==> config.mk <==
export PLATFORM = ihp-sg13g2
export DESIGN_NAME = mod_addsub_vec_flat
export DESIGN_NICKNAME = d
export VERILOG_FILES = /design/src/rtl/mod_addsub_vec_if.sv /design/src/rtl/mod_addsub_vec.sv /design/src/flat_wrapper.sv
export SDC_FILE = /design/constraint.sdc
export NUM_CORES = 1
export LEC_CHECK = 0
export BUFFER_PORTS_ARGS = -buffer_cell sg13g2_buf_1
export CAP_MARGIN = 25
export CORE_MARGIN = 20
export CORE_UTILIZATION = 53
export DETAILED_ROUTE_END_ITERATION = 8
export GPL_TIMING_DRIVEN = 0
export PLACE_DENSITY = 0.73
export RECOVER_POWER = 25
export SETUP_SLACK_MARGIN = 0.02
export SLEW_MARGIN = 10
export SYNTH_ARGS = -nofsm -noshare
export SYNTH_HDL_FRONTEND = slang
export SYNTH_SLANG_ARGS = --single-unit
==> constraint.sdc <==
create_clock -name clk -period 7.8 [get_ports clk]
set_input_delay 0.39 -clock clk [delete_from_list [all_inputs] [get_ports clk]]
set_output_delay 0.39 -clock clk [all_outputs]
set_load 0.05 [all_outputs]
==> src/rtl/mod_addsub_vec_if.sv <==
`default_nettype none
// ============================================================================
// Module      : mod_addsub_vec_if
// Description : Operand/result bundle for the vector modular add/sub unit.
//               master = operand source (drives operands, receives results)
//               slave  = mod_addsub_vec (receives operands, drives results)
//   in_valid  : operands valid this cycle
//   kd_mode   : 0 = Kyber 12-bit lanes, 1 = Dilithium 24-bit words
//   op_vec    : per-lane op, 0 = add, 1 = sub (even bits only in Dilithium)
//   sel_a     : 1 = operand A from the alignment delay line, 0 = live a
//   a, b      : packed operands, lane i at [12i+11:12i]
//   out_valid : result valid
//   sum       : packed result, same packing as a
//   range_err : some operand used by this result was >= its modulus
// Revision    : 1.0 - initial release
// ============================================================================
interface mod_addsub_vec_if #(
  parameter int LANES = 2
);
  logic                  in_valid;
  logic                  kd_mode;
  logic [LANES-1:0]      op_vec;
  logic                  sel_a;
  logic [12*LANES-1:0]   a;
  logic [12*LANES-1:0]   b;
  logic                  out_valid;
  logic [12*LANES-1:0]   sum;
  logic                  range_err;

  modport master (
    output in_valid, kd_mode, op_vec, sel_a, a, b,
    input  out_valid, sum, range_err
  );

  modport slave (
    input  in_valid, kd_mode, op_vec, sel_a, a, b,
    output out_valid, sum, range_err
  );
endinterface
`default_nettype wire

==> src/rtl/mod_addsub_vec.sv <==
`default_nettype none
// ============================================================================
// Module      : mod_addsub_vec
// Description : Pipelined vector modular add/sub for the Kyber/Dilithium
//               NTT datapath. LANES 12-bit lanes mod KQ, or LANES/2 24-bit
//               words mod DQ built by chaining lane pairs. Single-step
//               correction, valid-tagged output pipeline of PIPE stages and
//               a DLY_A-deep alignment delay line for operand A.
//   clk  : clock
//   rst  : asynchronous active-low reset
//   bus  : mod_addsub_vec_if.slave (operands in, results out)
// Revision    : 1.0 - initial release
// ============================================================================
module mod_addsub_vec #(
  parameter int LANES = 2,
  parameter int KQ    = 3329,
  parameter int DQ    = 8380417,
  parameter int DLY_A = 6,
  parameter int PIPE  = 1
) (
  input  wire logic          clk,
  input  wire logic          rst,
  mod_addsub_vec_if.slave    bus
);

  localparam int          W     = 12 * LANES;
  localparam int          WORDS = LANES / 2;
  localparam logic [11:0] KQ12  = 12'(KQ);
  localparam logic [23:0] DQ24  = 24'(DQ);
  localparam logic [11:0] DQ_LO = DQ24[11:0];
  localparam logic [11:0] DQ_HI = DQ24[23:12];

  // --------------------------------------------------------------------------
  // Operand-A alignment delay line: shifts every cycle, independent of
  // in_valid, so the tap is always exactly DLY_A cycles old.
  // --------------------------------------------------------------------------
  logic [W-1:0] r_dly [DLY_A];
  logic [W-1:0] w_a_eff;

  for (genvar k = 0; k < DLY_A; k++) begin : g_dly
    if (k == 0) begin : g_head
      always_ff @(posedge clk or negedge rst) begin
        if (!rst) r_dly[k] <= '0;
        else      r_dly[k] <= bus.a;
      end
    end else begin : g_tail
      always_ff @(posedge clk or negedge rst) begin
        if (!rst) r_dly[k] <= '0;
        else      r_dly[k] <= r_dly[k-1];
      end
    end
  end

  assign w_a_eff = bus.sel_a ? r_dly[DLY_A-1] : bus.a;

  // --------------------------------------------------------------------------
  // Per-lane datapath. Each lane has a raw adder (a +/- b) and a correction
  // adder (raw -/+ modulus). In Dilithium mode the odd lane of each pair
  // takes both carries from the even lane, forming 24-bit adders. Subtraction
  // is a + ~b + 1, so a carry out of the top lane means "no borrow".
  // --------------------------------------------------------------------------
  logic [LANES-1:0] w_sub;
  logic [LANES-1:0] w_need;
  logic [LANES-1:0] w_kerr;
  logic [WORDS-1:0] w_derr;
  logic [W-1:0]     w_res;
  logic             w_err;

  for (genvar i = 0; i < LANES; i++) begin : g_lane
    localparam int HI = i | 1;
    localparam int LO = i - (i % 2);

    logic [11:0] w_ai, w_bi, w_m, w_r, w_t;
    logic        w_cin1, w_cin2, w_c1, w_c2;

    assign w_ai     = w_a_eff[12*i +: 12];
    assign w_bi     = bus.b[12*i +: 12];
    assign w_sub[i] = bus.kd_mode ? bus.op_vec[LO] : bus.op_vec[i];

    if (i % 2 == 1) begin : g_odd
      assign w_cin1 = bus.kd_mode ? g_lane[i-1].w_c1 : w_sub[i];
      assign w_cin2 = bus.kd_mode ? g_lane[i-1].w_c2 : ~w_sub[i];
      assign w_m    = bus.kd_mode ? DQ_HI : KQ12;
    end else begin : g_even
      assign w_cin1 = w_sub[i];
      assign w_cin2 = ~w_sub[i];
      assign w_m    = bus.kd_mode ? DQ_LO : KQ12;
    end

    assign {w_c1, w_r} = {1'b0, w_ai} + {1'b0, w_bi ^ {12{w_sub[i]}}}
                       + {12'b0, w_cin1};
    // add: subtract the modulus (r + ~m + 1); sub: add it back (r + m)
    assign {w_c2, w_t} = {1'b0, w_r} + {1'b0, w_m ^ {12{~w_sub[i]}}}
                       + {12'b0, w_cin2};

    // add: s >= m when the raw sum overflowed or r - m did not borrow
    // sub: the raw difference went negative when no carry came out
    assign w_need[i] = w_sub[i] ? ~w_c1 : (w_c1 | w_c2);

    // in Dilithium mode the odd (top) lane decides for the whole word
    assign w_res[12*i +: 12] = (bus.kd_mode ? w_need[HI] : w_need[i]) ? w_t : w_r;

    assign w_kerr[i] = (w_ai >= KQ12) || (w_bi >= KQ12);
  end

  for (genvar j = 0; j < WORDS; j++) begin : g_word
    assign w_derr[j] = (w_a_eff[24*j +: 24] >= DQ24) || (bus.b[24*j +: 24] >= DQ24);
  end

  assign w_err = bus.kd_mode ? (|w_derr) : (|w_kerr);

  // --------------------------------------------------------------------------
  // Output pipeline. Data registers load only alongside a valid bit so idle
  // cycles keep the previous (defined) contents; valid always advances.
  // --------------------------------------------------------------------------
  logic         r_vld [PIPE];
  logic [W-1:0] r_sum [PIPE];
  logic         r_err [PIPE];

  for (genvar s = 0; s < PIPE; s++) begin : g_pipe
    if (s == 0) begin : g_first
      always_ff @(posedge clk or negedge rst) begin
        if (!rst) begin
          r_vld[s] <= 1'b0;
          r_sum[s] <= '0;
          r_err[s] <= 1'b0;
        end else begin
          r_vld[s] <= bus.in_valid;
          if (bus.in_valid) begin
            r_sum[s] <= w_res;
            r_err[s] <= w_err;
          end
        end
      end
    end else begin : g_next
      always_ff @(posedge clk or negedge rst) begin
        if (!rst) begin
          r_vld[s] <= 1'b0;
          r_sum[s] <= '0;
          r_err[s] <= 1'b0;
        end else begin
          r_vld[s] <= r_vld[s-1];
          if (r_vld[s-1]) begin
            r_sum[s] <= r_sum[s-1];
            r_err[s] <= r_err[s-1];
          end
        end
      end
    end
  end

  assign bus.out_valid = r_vld[PIPE-1];
  assign bus.sum       = r_sum[PIPE-1];
  assign bus.range_err = r_err[PIPE-1];

endmodule
`default_nettype wire

==> src/flat_wrapper.sv <==
// flat-port wrapper written by rule: the top's interface ports become plain ports
module mod_addsub_vec_flat 
#(
  parameter int LANES = 2,
  parameter int KQ    = 3329,
  parameter int DQ    = 8380417,
  parameter int DLY_A = 6,
  parameter int PIPE  = 1
)
  (clk, rst, bus_in_valid, bus_kd_mode, bus_op_vec, bus_sel_a, bus_a, bus_b, bus_out_valid, bus_sum, bus_range_err);
  mod_addsub_vec_if #(.LANES(LANES)) bus_i ();
  input  wire logic clk;
  input  wire logic rst;
  input wire logic [$bits(bus_i.in_valid)-1:0] bus_in_valid;
  input wire logic [$bits(bus_i.kd_mode)-1:0] bus_kd_mode;
  input wire logic [$bits(bus_i.op_vec)-1:0] bus_op_vec;
  input wire logic [$bits(bus_i.sel_a)-1:0] bus_sel_a;
  input wire logic [$bits(bus_i.a)-1:0] bus_a;
  input wire logic [$bits(bus_i.b)-1:0] bus_b;
  output wire logic [$bits(bus_i.out_valid)-1:0] bus_out_valid;
  output wire logic [$bits(bus_i.sum)-1:0] bus_sum;
  output wire logic [$bits(bus_i.range_err)-1:0] bus_range_err;
  assign bus_i.in_valid = bus_in_valid;
  assign bus_i.kd_mode = bus_kd_mode;
  assign bus_i.op_vec = bus_op_vec;
  assign bus_i.sel_a = bus_sel_a;
  assign bus_i.a = bus_a;
  assign bus_i.b = bus_b;
  assign bus_out_valid = bus_i.out_valid;
  assign bus_sum = bus_i.sum;
  assign bus_range_err = bus_i.range_err;
  mod_addsub_vec #(.LANES(LANES), .KQ(KQ), .DQ(DQ), .DLY_A(DLY_A), .PIPE(PIPE)) u_core (.clk(clk), .rst(rst), .bus(bus_i));
endmodule
# Yosys cells after proc, flatten, opt, wreduce, memory -nomap -nowiden
# Cells that the tools add are included.
# totals
wordCells	49
inputBits	55
reg_bits	170
# op_classes
order_cmp	6
bitwise_logic	10
n_reduce_logical	4
addsub	8
n_mux	12
# ops
op	n
$add 12x12->13	4
$add 13x1->13	4
$ge 12x12->1 const B	4
$ge 24x23->1 const B	2
$mux 12	4
$xor 12x12->12	4
$mux 24	1
$mux 1	7
$not 1->1	4
$logic_or 1x1->1	3
$or 1x1->1	2
$reduce_or 2->1	1

# Depth between registers and ports, before layout
# Gate-level depths: netlist of run 1.
# logic_depth
depth_word	11
ltp_mapped	24
mapped_depth_nobuf	16

# Least setup slack after synthesis of run 1
# No wires, ideal clock.
# synth_path
kind	input to register
start	input port bus_sel_a
end	register u_core.r_sum (netlist bit u_core.bus.sum[14])
n_path_buf	7
path_stages	23
t_arrival_ns	3.082
path_slack_ns	4.595
setup_time_ns	0.123
path_cell_list	buf_16 -> mux2_1 -> buf_4 -> nor4_2 -> nor4_1 -> buf_2 -> and2_1 -> a21o_1 -> buf_8 -> a221oi_1 -> mux2_2 -> nand4_1 -> a22oi_1 -> a221oi_1 -> buf_4 -> or2_1 -> buf_1 -> nand4_1 -> a21oi_1 -> buf_2 -> o21ai_1 -> xor2_1 -> mux2_1
# synth_via
elab_chain_len	10
word_cells_on_any_way	15
classes_between	8 x add/sub; 5 x mux; 2 x bitwise
# synth_rtl
item	line	source
start, declared	flat_wrapper.sv:17	input wire logic [$bits(bus_i.sel_a)-1:0] bus_sel_a;
$mux 24 (*)	mod_addsub_vec.sv:54	assign w_a_eff = bus.sel_a ? r_dly[DLY_A-1] : bus.a;
$add 12x12->13	mod_addsub_vec.sv:90	assign {w_c1, w_r} = {1'b0, w_ai} + {1'b0, w_bi ^ {12{w_sub[i]}}}
$add 13x1->13	mod_addsub_vec.sv:91	+ {12'b0, w_cin1};
$mux 1 / $add 12x12->13 (equally long branches)	mod_addsub_vec.sv:81, mod_addsub_vec.sv:93	
$add 13x1->13, on equally long branches	mod_addsub_vec.sv:91, mod_addsub_vec.sv:94	
$add 12x12->13 / $mux 1 (equally long branches)	mod_addsub_vec.sv:93, mod_addsub_vec.sv:82	
$add 13x1->13	mod_addsub_vec.sv:94	+ {12'b0, w_cin2};
$or 1x1->1	mod_addsub_vec.sv:98	assign w_need[i] = w_sub[i] ? ~w_c1 : (w_c1 | w_c2);
$mux 1	mod_addsub_vec.sv:98	
$mux 12 (*)	mod_addsub_vec.sv:101	assign w_res[12*i +: 12] = (bus.kd_mode ? w_need[HI] : w_need[i]) ? w_t : w_r;
end signal, assigned by index	mod_addsub_vec.sv:130	r_sum[s] <= w_res;
end, declared	mod_addsub_vec.sv:117	logic [W-1:0] r_sum [PIPE];
# Every way passes the cells marked *; elsewhere a longest branch is shown, timed or not.
# A chain may end at the register's enable or synchronous reset.

# Worst setup path after layout of run 1
# layout_path
start	input port bus_op_vec[0]
end	register u_core.r_sum (netlist bit u_core.bus.sum[1])
# layout_via
elab_chain_len	11
word_cells_on_any_way	25
classes_between	8 x add/sub; 7 x mux; 10 x bitwise
# layout_rtl
item	line	source
start, declared	flat_wrapper.sv:16	input wire logic [$bits(bus_i.op_vec)-1:0] bus_op_vec;
$xor 12x12->12	mod_addsub_vec.sv:90	
$add 12x12->13	mod_addsub_vec.sv:90	
$add 13x1->13	mod_addsub_vec.sv:91	
$mux 1 / $add 12x12->13 (equally long branches)	mod_addsub_vec.sv:81, mod_addsub_vec.sv:93	
$add 13x1->13, on equally long branches	mod_addsub_vec.sv:91, mod_addsub_vec.sv:94	
$add 12x12->13 / $mux 1 (equally long branches)	mod_addsub_vec.sv:93, mod_addsub_vec.sv:82	
$add 13x1->13	mod_addsub_vec.sv:94	
$or 1x1->1	mod_addsub_vec.sv:98	
$mux 1	mod_addsub_vec.sv:98	
$mux 1	mod_addsub_vec.sv:101	
$mux 12 (*)	mod_addsub_vec.sv:101	
# Marks and branches as above.

==> impl_metrics.yaml, run 1 <==
outcome:
  status: "finished, violations left"
  violations: "fanout limit"
clock_network:
  post_cts_resized: 0
  cts_buffers: 49
  clk_pin_slew_ns: 0.03
  cts_hold_buffers: 0
  h-tree-depth: 5
  clock_sinks: 170
  cts_tree: "done"
  cts.path.max_buffers: 3
  cts_setup_buffers: 0
  clockRootBuffer: "buf_8"
  clock_latency_ns: 0.38
power_and_ir_drop:
  seqPwrFrac_pct: 45.2
  clkPwrFrac_pct: 32.2
  leakage_nw: 960
  comb_power_share_pct: 22.6
  finalPower_mw: 2.84
  p_int_mw: 2.11
  power_switching_mw: 0.730
  vdd_ir_drop_max_v: 0.00343
  p_sw_share_pct: 25.7
  powerDensity_nw_per_um2: 132
grt:
  grt-ovfl-total: 0
  first_global_vias: 9271
  antenna_found_initial: 0
  gr-usage-all-layers_pct: 9.77
  grt_first_pass_wirelength_um: 60300
  grt_max_degree: 17
detailed_routing:
  wire_per_inst_um: 27.3
  antenna_left: 0
  remaining_drc_errors: 0
  dr_total_vias: 9384
  drtIter0Drc: 507
  routed_wl_um: 38600
  vias_per_cell: 6.65
  dr.pass1.iters: 6
worst_setup_path:
  slowest_delay_ns: 0.21
  crit_path_end_kind: "flop"
  crit_arrival_ns: 4.87
  path_max_fanout: 8
  critPathLaunchType: "primary input"
  crit_type: "primary input to flop"
  regToRegSetupSlack_ns: 3.72
  worstReg2RegStart: "u_core.r_dly[2]"
  cp-endpoint: "u_core.bus.sum[1]"
  worstRegToRegCells: 25
  crit_start: "bus_op_vec[0]"
  slowest_stage: "buf_1"
  r2r_end: "u_core.bus.sum[1]"
  required_ns: 8.04
  crit_top_cell: "buf_1"
placed_design:
  dp_hpwl_um: 29600
  post-place-ws_ns: 2.85
  routabilityCongestion: 0.488
  port_buffers: 61
  dpl_cell_area_um2: 20000
synthesis:
  ys_ff_latch: 170
  avgSynthCellArea_um2: 15.8
  synth-main-ff-cell: "dfrbpq_1"
  synth.distinct_cells: 37
  yosys_warnings: 1
  seq_area_frac_synth_pct: 44.1
  mappedNetlistNets: 1251
  syn_area_um2: 18900
  syn-instance-count: 1196
timing:
  tns_ns: 0
  worst_pin_slew_ns: 0.471
  worst_slack_ns: 3.17
  drv_fanout: 1
  period_share_pct: 59.4
  grt_setup_unrepaired: "no"
  slew_violations: 0
  skew_ns: 0.0133
  post-route-min-period_ns: 4.63
  slew_headroom_pct: 81.2
  hold_violations: 0
  finalSetupViolations: 0
  max_clock_freq_mhz: 216
hold_path:
  worstHoldPathType: "primary input to flop"
finish:
  fin_nets: 1458
  fillerInstances: 1822
  antenna_cells: 0
  area_delta_synth_final_pct: 14.2
  fin_util_pct: 61.9
  regArea_um2: 8330
  fin_area_um2: 21600
  drive_gt1_share_pct: 6.52
  multi_input_area_um2: 9430
floorplan:
  core-area_um2: 34900
  tapCellCount: 0
  dieWidth_um: 229
  rows: 49
  die_area_um2: 52300
  die_y_um: 229
  ios: 81
  start_util_pct: 54.2
run:
  max_cap_violations: 0
-- worst min path at each step --
stage	start	endpoint	slack, ns	cells after the start
6_report	bus_a[20]	u_core.r_dly[140]	0.10	1
5_1_grt	bus_a[20]	u_core.r_dly[140]	0.07	1
4_1_cts	bus_a[20]	u_core.r_dly[140]	0.08	1
3_5_place_dp	u_core.r_dly[126]	u_core.r_dly[102]	0.18	0
3_3_place_gp	u_core.r_dly[27]	u_core.r_dly[3]	0.18	0
2_1_floorplan	u_core.r_dly[24]	u_core.r_dly[0]	0.18	0
-- worst max-delay path, delay by kind of cell --
kind | cells | cell delay, ns
multiplexers | 2 | 0.33
AO/OA/AOI/OAI | 4 | 0.56
AND/OR/NAND/NOR | 8 | 0.83
buffers and inverters | 16 | 2.60
XOR/XNOR | 1 | 0.14
-- metrics by stage --
step           cells  hold slack [ns]
2_1_floorplan   1196            0.184
3_3_place_gp    1257            0.184
3_5_place_dp    1351            0.184
4_1_cts         1410           0.0795
5_1_grt         1411           0.0703
6_report        1411            0.104
-- layout make-up --
class | instances | area share (%)
Inverter | 33 | 0.832
Clock buffer | 49 | 6.97
Sequential cell | 170 | 38.6
Timing Repair Buffer | 156 | 5.25
Clock inverter | 10 | 0.252
Buffer | 101 | 4.43
Multi-Input combinational cell | 892 | 43.7
-- sequential cells by signal, indices dropped and copies added, names as in the netlist --
register,count
u_core.r_dly,144
u_core.bus.sum,24
u_core.bus.out_valid,1
u_core.bus.range_err,1
-- Yosys cell counts, types with 2 or more instances --
library cell / number / area [um^2]
a21o_1: 32 / 406
buf_8: 4 / 94.3
buf_4: 13 / 189
o21ai_1: 82 / 744
and2_1: 31 / 281
a221oi_1: 29 / 421
a22oi_1: 29 / 315
nand4_1: 19 / 207
or2_1: 22 / 200
buf_2: 14 / 127
buf_1: 69 / 501
and4_1: 6 / 87.1
mux2_1: 49 / 889
and3_2: 3 / 38.1
nor2b_1: 22 / 200
nand3b_1: 11 / 140
nor3_1: 42 / 381
nor2_1: 98 / 711
nand3_1: 65 / 590
dfrbpq_1: 170 / 8330
nand2b_1: 26 / 236
or4_1: 5 / 72.6
and3_1: 8 / 102
inv_1: 33 / 180
nor4_1: 26 / 283
xnor2_1: 78 / 1130
nor4_2: 3 / 65.3
mux2_2: 2 / 39.9
or3_1: 7 / 88.9
nand2_1: 86 / 624
a21oi_1: 84 / 762
xor2_1: 23 / 334
-- placed cells by master (no fill, tap or decap), types with 2 or more instances in the layout --
cell type | netlist | layout
a21oi_1 | 84 | 84
and2_1 | 31 | 31
nor2_1 | 98 | 98
and3_1 | 8 | 8
nor4_2 | 3 | 3
xnor2_1 | 78 | 78
or3_1 | 7 | 7
nor3_1 | 42 | 42
a22oi_1 | 29 | 29
mux2_2 | 2 | 2
or4_1 | 5 | 5
buf_2 | 14 | 14
nand2_1 | 86 | 86
nand3b_1 | 11 | 11
nor2b_1 | 22 | 22
o21ai_1 | 82 | 82
nand3_1 | 65 | 65
xor2_1 | 23 | 23
and3_2 | 3 | 3
inv_1 | 33 | 43
nor4_1 | 26 | 26
buf_4 | 13 | 13
mux2_1 | 49 | 49
a221oi_1 | 29 | 29
dfrbpq_1 | 170 | 170
buf_8 | 4 | 37
or2_1 | 22 | 22
nand4_1 | 19 | 19
buf_1 | 69 | 225
nand2b_1 | 26 | 26
and4_1 | 6 | 6
a21o_1 | 32 | 32
buf_16 | 1 | 17
-- cells by family (layout without fill, tap and decap cells) --
| family | Yosys count | after routing | share of synthesized area, % |
|---|---|---|---|
| AND/OR/NAND/NOR | 482 | 482 | 22.9 |
| AO/OA/AOI/OAI | 257 | 257 | 14.1 |
| flip-flops | 170 | 170 | 44.1 |
| buffers and inverters | 134 | 349 | 6.01 |
| XOR/XNOR | 101 | 101 | 7.76 |
| multiplexers | 52 | 52 | 5.12 |
-- per-layer routing --
layer / global-route usage [%] / part of all wire (%) / vias up / wire length, um
Metal2: 23.5 / 49 / 4325 / 18900
Metal5: 0 / 0.093 / - / 36
Metal3: 16.2 / 47 / 313 / 18000
Metal4: 0.0675 / 4.1 / 10 / 1590
Metal1: - / - / 4736 / -
-- power by group through the flow --
stage                     sequential, mW  clock (mW)  combinational, mW
final                               1.28       0.916              0.641
after global routing                1.29       0.968              0.698
after floorplan                     1.38           0              0.386
after detailed placement            1.30           0              0.635
after CTS                           1.29       0.926              0.637
after global placement              1.31           0              0.606
No activity file was read; power rests on OpenSTA's default activity.
==> run 2: changes to the inputs <==
--- a/config.mk
+++ b/config.mk
@@ -5,13 +5,14 @@
 export SDC_FILE = /design/constraint.sdc
 export NUM_CORES = 1
 export LEC_CHECK = 0
+export ABC_AREA = 1
 export BUFFER_PORTS_ARGS = -buffer_cell sg13g2_buf_1
 export CAP_MARGIN = 25
 export CORE_MARGIN = 20
 export CORE_UTILIZATION = 53
 export DETAILED_ROUTE_END_ITERATION = 8
 export GPL_TIMING_DRIVEN = 0
-export PLACE_DENSITY = 0.73
+export PLACE_DENSITY = 0.75
 export RECOVER_POWER = 25
 export SETUP_SLACK_MARGIN = 0.02
 export SLEW_MARGIN = 10
==> constraint.sdc (replaced) <==
create_clock -name clk -period 4.6 [get_ports clk]
set_input_delay 0.23 -clock clk [delete_from_list [all_inputs] [get_ports clk]]
set_output_delay 0.23 -clock clk [all_outputs]
set_load 0.05 [all_outputs]
==> run 2 against run 1 <==
  * Non-clock buffer count decreased by 74
  * Sequential power increased by 69%
  * Critical endpoint is now u_core.bus.sum[4]
  * Utilization is 4.4 points higher
  * Die area shrank 20%
  * Cell area decreased by 20%
  * Synthesized area is 24% lower
  * Wire length shrank 42%
  * Sequential cell count stayed put
  * The run still ends with fanout limit unresolved
  * Clock skew fell by 0.0053 ns
  * Critical path depth up 20
  * Register-to-register slack lost 3.0 ns
==> impl_metrics.yaml, run 2 <==
outcome:
  status: "finished, violations left"
  violations: "fanout limit"
worst_setup_path:
  r2r_end: "u_core.bus.sum[4]"
  worstRegToRegCells: 49
  crit_type: "primary input to flop"
  path_max_fanout: 8
  crit_top_cell: "nand2_2"
  crit_arrival_ns: 4.31
  regToRegSetupSlack_ns: 0.69
  slowest_stage: "dlygate4sd3_1"
  crit_path_end_kind: "flop"
  slowest_delay_ns: 0.36
  critPathLaunchType: "primary input"
  worstReg2RegStart: "u_core.r_dly[1]"
  required_ns: 4.85
floorplan:
  ios: 81
  core-area_um2: 26100
  start_util_pct: 55.1
  rows: 42
  die_y_um: 205
  dieWidth_um: 205
  die_area_um2: 41800
  tapCellCount: 0
synthesis:
  yosysMostFrequentCell: "dfrbpq_1"
  synth_comb_area_leader: "simple AND/OR/NAND/NOR gates"
  ys_ff_latch: 170
  mappedNetlistNets: 879
  synthTopCellsByCount: "dfrbpq_1, nand2_1, nor2_1"
  yosysTopAreaCellShare_pct: 58.0
  seq_area_frac_synth_pct: 58.0
  syn_area_um2: 14300
  synth-main-ff-cell: "dfrbpq_1"
  synth_xor_area_share_pct: 6.98
  avgSynthCellArea_um2: 17.4
  yosys.area_share.simple_pct: 25.3
  synth_compound_area_share_pct: 4.87
  yosys_warnings: 1
  yosysTopAreaCell: "dfrbpq_1"
  syn-instance-count: 824
  synth_area_leaders: "dfrbpq_1, nand2_1, xnor2_1"
  muxShareOfSynthArea_pct: 0.126
  synth.distinct_cells: 31
clock_network:
  h-tree-depth: 5
  cts_setup_buffers: 0
  cts.path.max_buffers: 3
  cts_hold_buffers: 25
  clock_sinks: 170
  clockRootBuffer: "buf_8"
  cts_buffers: 49
  post_cts_resized: 0
  clock_latency_ns: 0.37
  cts_tree: "done"
  clk_pin_slew_ns: 0.03
power_and_ir_drop:
  leakage_nw: 683
  seqPwrFrac_pct: 48.0
  power_switching_mw: 1.03
  powerDensity_nw_per_um2: 261
  vdd_ir_drop_max_v: 0.00279
  p_int_mw: 3.47
  p_sw_share_pct: 22.9
  clkPwrFrac_pct: 33.3
  comb_power_share_pct: 18.6
timing:
  worst_pin_slew_ns: 0.261
  period_share_pct: 88.2
  finalSetupViolations: 0
  hold_violations: 0
  skew_ns: 0.00799
  max_clock_freq_mhz: 246
  drv_fanout: 1
  slew_violations: 0
  tns_ns: 0
  slew_headroom_pct: 89.6
  grt_setup_unrepaired: "no"
  post-route-min-period_ns: 4.06
finish:
  multi_input_area_um2: 5350
  fin_nets: 1088
  layout_common_cells: "dfrbpq_1, buf_1, nand2_1, inv_1, nor2_1"
  fillerInstances: 1227
  top_register: "u_core.r_dly"
  antenna_cells: 0
  final_common_cell: "dfrbpq_1"
  area_delta_synth_final_pct: 20.4
  regArea_um2: 8330
  fin_util_pct: 66.3
  largest_reg_flops: 144
  drive_gt1_share_pct: 12.7
detailed_routing:
  antenna_left: 0
  dr.pass1.iters: 4
  vias_per_cell: 5.37
  drtIter0Drc: 197
  remaining_drc_errors: 0
  routed_wl_um: 22500
  dr_wl_metal4_um: 533
  wire_per_inst_um: 21.6
  metal3WireLength_um: 10200
  dr_total_vias: 5589
  wl_metal2_um: 11800
hold_path:
  worstHoldPathType: "flop to flop"
  hold_path_depth: 0
  min_to: "u_core.r_dly[5]"
  worstHoldStart: "u_core.r_dly[29]"
placed_design:
  dp_hpwl_um: 17400
  routabilityCongestion: 0.499
  port_buffers: 78
grt:
  grt-ovfl-total: 0
  antenna_found_initial: 0
  grt_max_degree: 17
  grt_first_pass_wirelength_um: 36100
  gr-usage-all-layers_pct: 7.45
  first_global_vias: 5768
run:
  max_cap_violations: 0
-- run 2: cell types whose count changed in the layout (fill, tap and decap cells not counted), sizes merged, moves of 31 or more --
| cell | before | now |
|---|---|---|
| nand2 | 87 | 189 |
| a21oi | 85 | 30 |
| mux2 | 51 | 1 |
| o21ai | 82 | 43 |
| inv | 43 | 75 |
| buf | 306 | 207 |
| nand2b | 26 | 62 |
| nor3 | 42 | 2 |
| and2 | 31 | 0 |
-- run 2: how the worst max path moves through the flow --
stage | startpoint | endpoint | slack (ns) | cells past startpoint
after floorplan | bus_sel_a | u_core.bus.sum[8] | 1.36 | 46
after global placement | rst | u_core.r_dly[18] | 0.36 | 1
after detailed placement | bus_op_vec[0] | u_core.bus.sum[4] | 0.24 | 47
after CTS | bus_a[2] | u_core.bus.sum[4] | 0.52 | 49
after global routing | bus_a[2] | u_core.bus.sum[4] | 0.13 | 49
final | bus_a[1] | u_core.bus.sum[4] | 0.54 | 51
-- run 2: power groups by stage --
stage	sequential, mW	clock [mW]	combinational [mW]
2_1_floorplan	2.32	0	0.499
3_3_place_gp	2.20	0	0.801
3_5_place_dp	2.18	0	0.834
4_1_cts	2.17	1.53	0.850
5_1_grt	2.18	1.60	0.934
6_report	2.16	1.50	0.840
-- run 2: cells by family (layout without fill, tap and decap cells) --
group,count (synthesis),count (layout)
AOI/OAI and AO/OA,76,76
xor gates and xnor gates,69,69
buffers and inverters,90,307
DFF,170,170
muxes,1,1
and+or+nand+nor,418,418
-- run 2: layer usage --
metal   global-route usage [%]  vias to the layer above  share of wire [%]
Metal5                       0                        -                  0
Metal4                   0.232                        0                2.4
Metal3                    12.1                       70                 45
Metal2                    18.2                     2332                 52
Metal1                       -                     3187                  -
-- run 2: stage by stage --
step                      hold WS, ns  total power [mW]  cell area [um^2]  setup slack, ns  std cells
after global routing            0.184              4.71             17300            0.128       1041
after global placement          0.184              3.00             14900            0.359        902
final                           0.189              4.51             17300            0.542       1041
after floorplan                 0.184              2.82             14300             1.36        824
after CTS                       0.187              4.55             17300            0.525       1041
after detailed placement        0.184              3.01             15300            0.241        957
-- run 2: cell type report --
class | count | area share [%]
clock inverters | 10 | 0.315
plain buffers | 25 | 1.72
flip-flops and latches | 170 | 48.2
multi-input cells | 564 | 31.0
repair buffers | 158 | 7.95
clock buffers | 49 | 8.70
inverters | 65 | 2.13
-- run 2: worst max-delay path, delay by kind of cell --
family          cells  cell delay [ns]
buf+inv             5             0.90
simple gates       43             2.80
compound gates      3             0.39
==> run 3: changes to the inputs <==
--- a/config.mk
+++ b/config.mk
@@ -9,10 +9,10 @@
 export BUFFER_PORTS_ARGS = -buffer_cell sg13g2_buf_1
 export CAP_MARGIN = 25
 export CORE_MARGIN = 20
-export CORE_UTILIZATION = 53
+export CORE_UTILIZATION = 48
 export DETAILED_ROUTE_END_ITERATION = 8
 export GPL_TIMING_DRIVEN = 0
-export PLACE_DENSITY = 0.75
+export PLACE_DENSITY = 0.69
 export RECOVER_POWER = 25
 export SETUP_SLACK_MARGIN = 0.02
 export SLEW_MARGIN = 10
==> run 3 against run 2 <==
  * The flow still finishes with violations (fanout limit)
  * Sequential share of layout area up 0.061 points
  * Critical endpoint is now u_core.bus.sum[10]
  * Clock power about the same
  * Count of clock-buffer cells in the layout unchanged
  * Worst hold slack about the same
  * Via count up 1.4%
  * Critical path depth down 4
  * Cell area down 0.13%
  * Maximum frequency up 0.79%
  * Register-to-register slack better by 0.05 ns
  * Power up 0.26%
==> impl_metrics.yaml, run 3 (same netlist as run 2, synthesis figures left out) <==
hold_path:
  min_to: "u_core.r_dly[1]"
  hold_path_depth: 0
  worstHoldStart: "u_core.r_dly[25]"
  worstHoldPathType: "flop to flop"
detailed_routing:
  routed_wl_um: 23200
  dr.pass1.iters: 4
  remaining_drc_errors: 0
  drtIter0Drc: 188
  vias_per_cell: 5.46
  dr_total_vias: 5667
  antenna_left: 0
  wire_per_inst_um: 22.3
timing:
  skew_ns: 0.00616
  post-route-min-period_ns: 4.03
  drv_fanout: 1
  hold_violations: 0
  tns_ns: 0
  slew_violations: 0
  slew_headroom_pct: 90.5
  worst_pin_slew_ns: 0.239
  grt_setup_unrepaired: "no"
  period_share_pct: 87.5
  max_clock_freq_mhz: 248
  finalSetupViolations: 0
grt:
  grt-ovfl-total: 0
  grt_max_degree: 17
  first_global_vias: 5899
  grt_first_pass_wirelength_um: 36900
  gr-usage-all-layers_pct: 7.09
  antenna_found_initial: 0
outcome:
  violations: "fanout limit"
  status: "finished, violations left"
finish:
  fin_nets: 1085
  largest_reg_flops: 144
  layout_common_cells: "dfrbpq_1, buf_1, nand2_1, inv_1, nor2_1"
  top_register: "u_core.r_dly"
  final_common_cell: "dfrbpq_1"
  stdcell_count: 1038
  antenna_cells: 0
  area_delta_synth_final_pct: 20.3
  drive_gt1_share_pct: 12.7
power_and_ir_drop:
  powerDensity_nw_per_um2: 262
  finalPower_mw: 4.52
  leakage_nw: 873
  vdd_ir_drop_max_v: 0.00349
placed_design:
  routabilityCongestion: 0.492
  port_buffers: 78
  placed_cells: 954
  dp_hpwl_um: 18000
clock_network:
  clock_sinks: 170
  clk_pin_slew_ns: 0.03
  cts_tree: "done"
  cts.path.max_buffers: 3
  cts_hold_buffers: 25
  post_cts_resized: 0
  clock_latency_ns: 0.37
  h-tree-depth: 5
  cts_buffers: 49
  clockRootBuffer: "buf_8"
  cts_setup_buffers: 0
worst_setup_path:
  worstRegToRegCells: 51
  critPathLaunchType: "primary input"
  crit_type: "primary input to flop"
  crit_top_cell: "nand2_2"
  slowest_delay_ns: 0.35
  slowest_stage: "dlygate4sd3_1"
  required_ns: 4.85
  crit_path_end_kind: "flop"
  r2r_end: "u_core.bus.sum[10]"
  path_max_fanout: 8
  regToRegSetupSlack_ns: 0.74
  worstReg2RegStart: "u_core.r_dly[1]"
  crit_arrival_ns: 4.28
floorplan:
  rows: 45
  die_area_um2: 45300
  dieWidth_um: 213
  ios: 81
  core-area_um2: 29300
  tapCellCount: 0
  start_util_pct: 49.0
  die_y_um: 213
run:
  max_cap_violations: 0
==> run 3: cell count changes in the layout (fill, tap and decap cells not counted), sizes merged <==
| cell | delta |
|---|---|
| buf | -3 |
==> run 3: stage by stage <==
stage | area, um^2 | util, % | setup WS [ns] | hold WS [ns]
global placement | 14900 | 50.9 | 0.270 | 0.184
CTS | 17300 | 58.9 | 0.586 | 0.184
finish | 17300 | 58.9 | 0.574 | 0.189
floorplan | 14300 | - | 1.36 | 0.184
detailed placement | 15300 | 52.2 | 0.260 | 0.184
global route | 17300 | 58.9 | 0.122 | 0.190
==> run 3: metal layers <==
metal	part of all wire, %	routed length, um	track usage (%)
Metal2	52	12100	17.4
Metal4	2.4	546	0
Metal3	45	10500	11.6
Metal5	0.047	11	0
==> run 3: worst max path at each step <==
stage | startpoint | end | slack (ns) | depth (start not counted)
6_report | bus_a[2] | u_core.bus.sum[10] | 0.57 | 47
3_3_place_gp | rst | u_core.r_dly[22] | 0.27 | 1
4_1_cts | bus_a[2] | u_core.bus.sum[4] | 0.59 | 47
5_1_grt | bus_a[2] | u_core.bus.sum[6] | 0.12 | 47
3_5_place_dp | bus_op_vec[0] | u_core.bus.sum[10] | 0.26 | 43
2_1_floorplan | bus_sel_a | u_core.bus.sum[8] | 1.36 | 46
==> run 3: critical path: cells and delay by family <==
family	cells	cell delay (ns)
compound gates	2	0.34
xor+xnor	2	0.36
buf+inv	6	0.89
simple gates	37	2.47
==> run 3: power by group <==
group          internal [mW]  total [mW]  switching [mW]
clock                   1.04        1.51           0.476
sequential              2.13        2.16          0.0287
combinational          0.301       0.842           0.541
total                   3.47        4.52            1.05
==> run 3: layout make-up <==
type / instances / area [um^2]
clock buffers: 49 / 1500
repair buffers: 155 / 1350
inverters: 65 / 368
plain buffers: 25 / 298
fillers: 1549 / 12100
flip-flops and latches: 170 / 8330
clock inverters: 10 / 54.4
multi-input cells: 564 / 5350
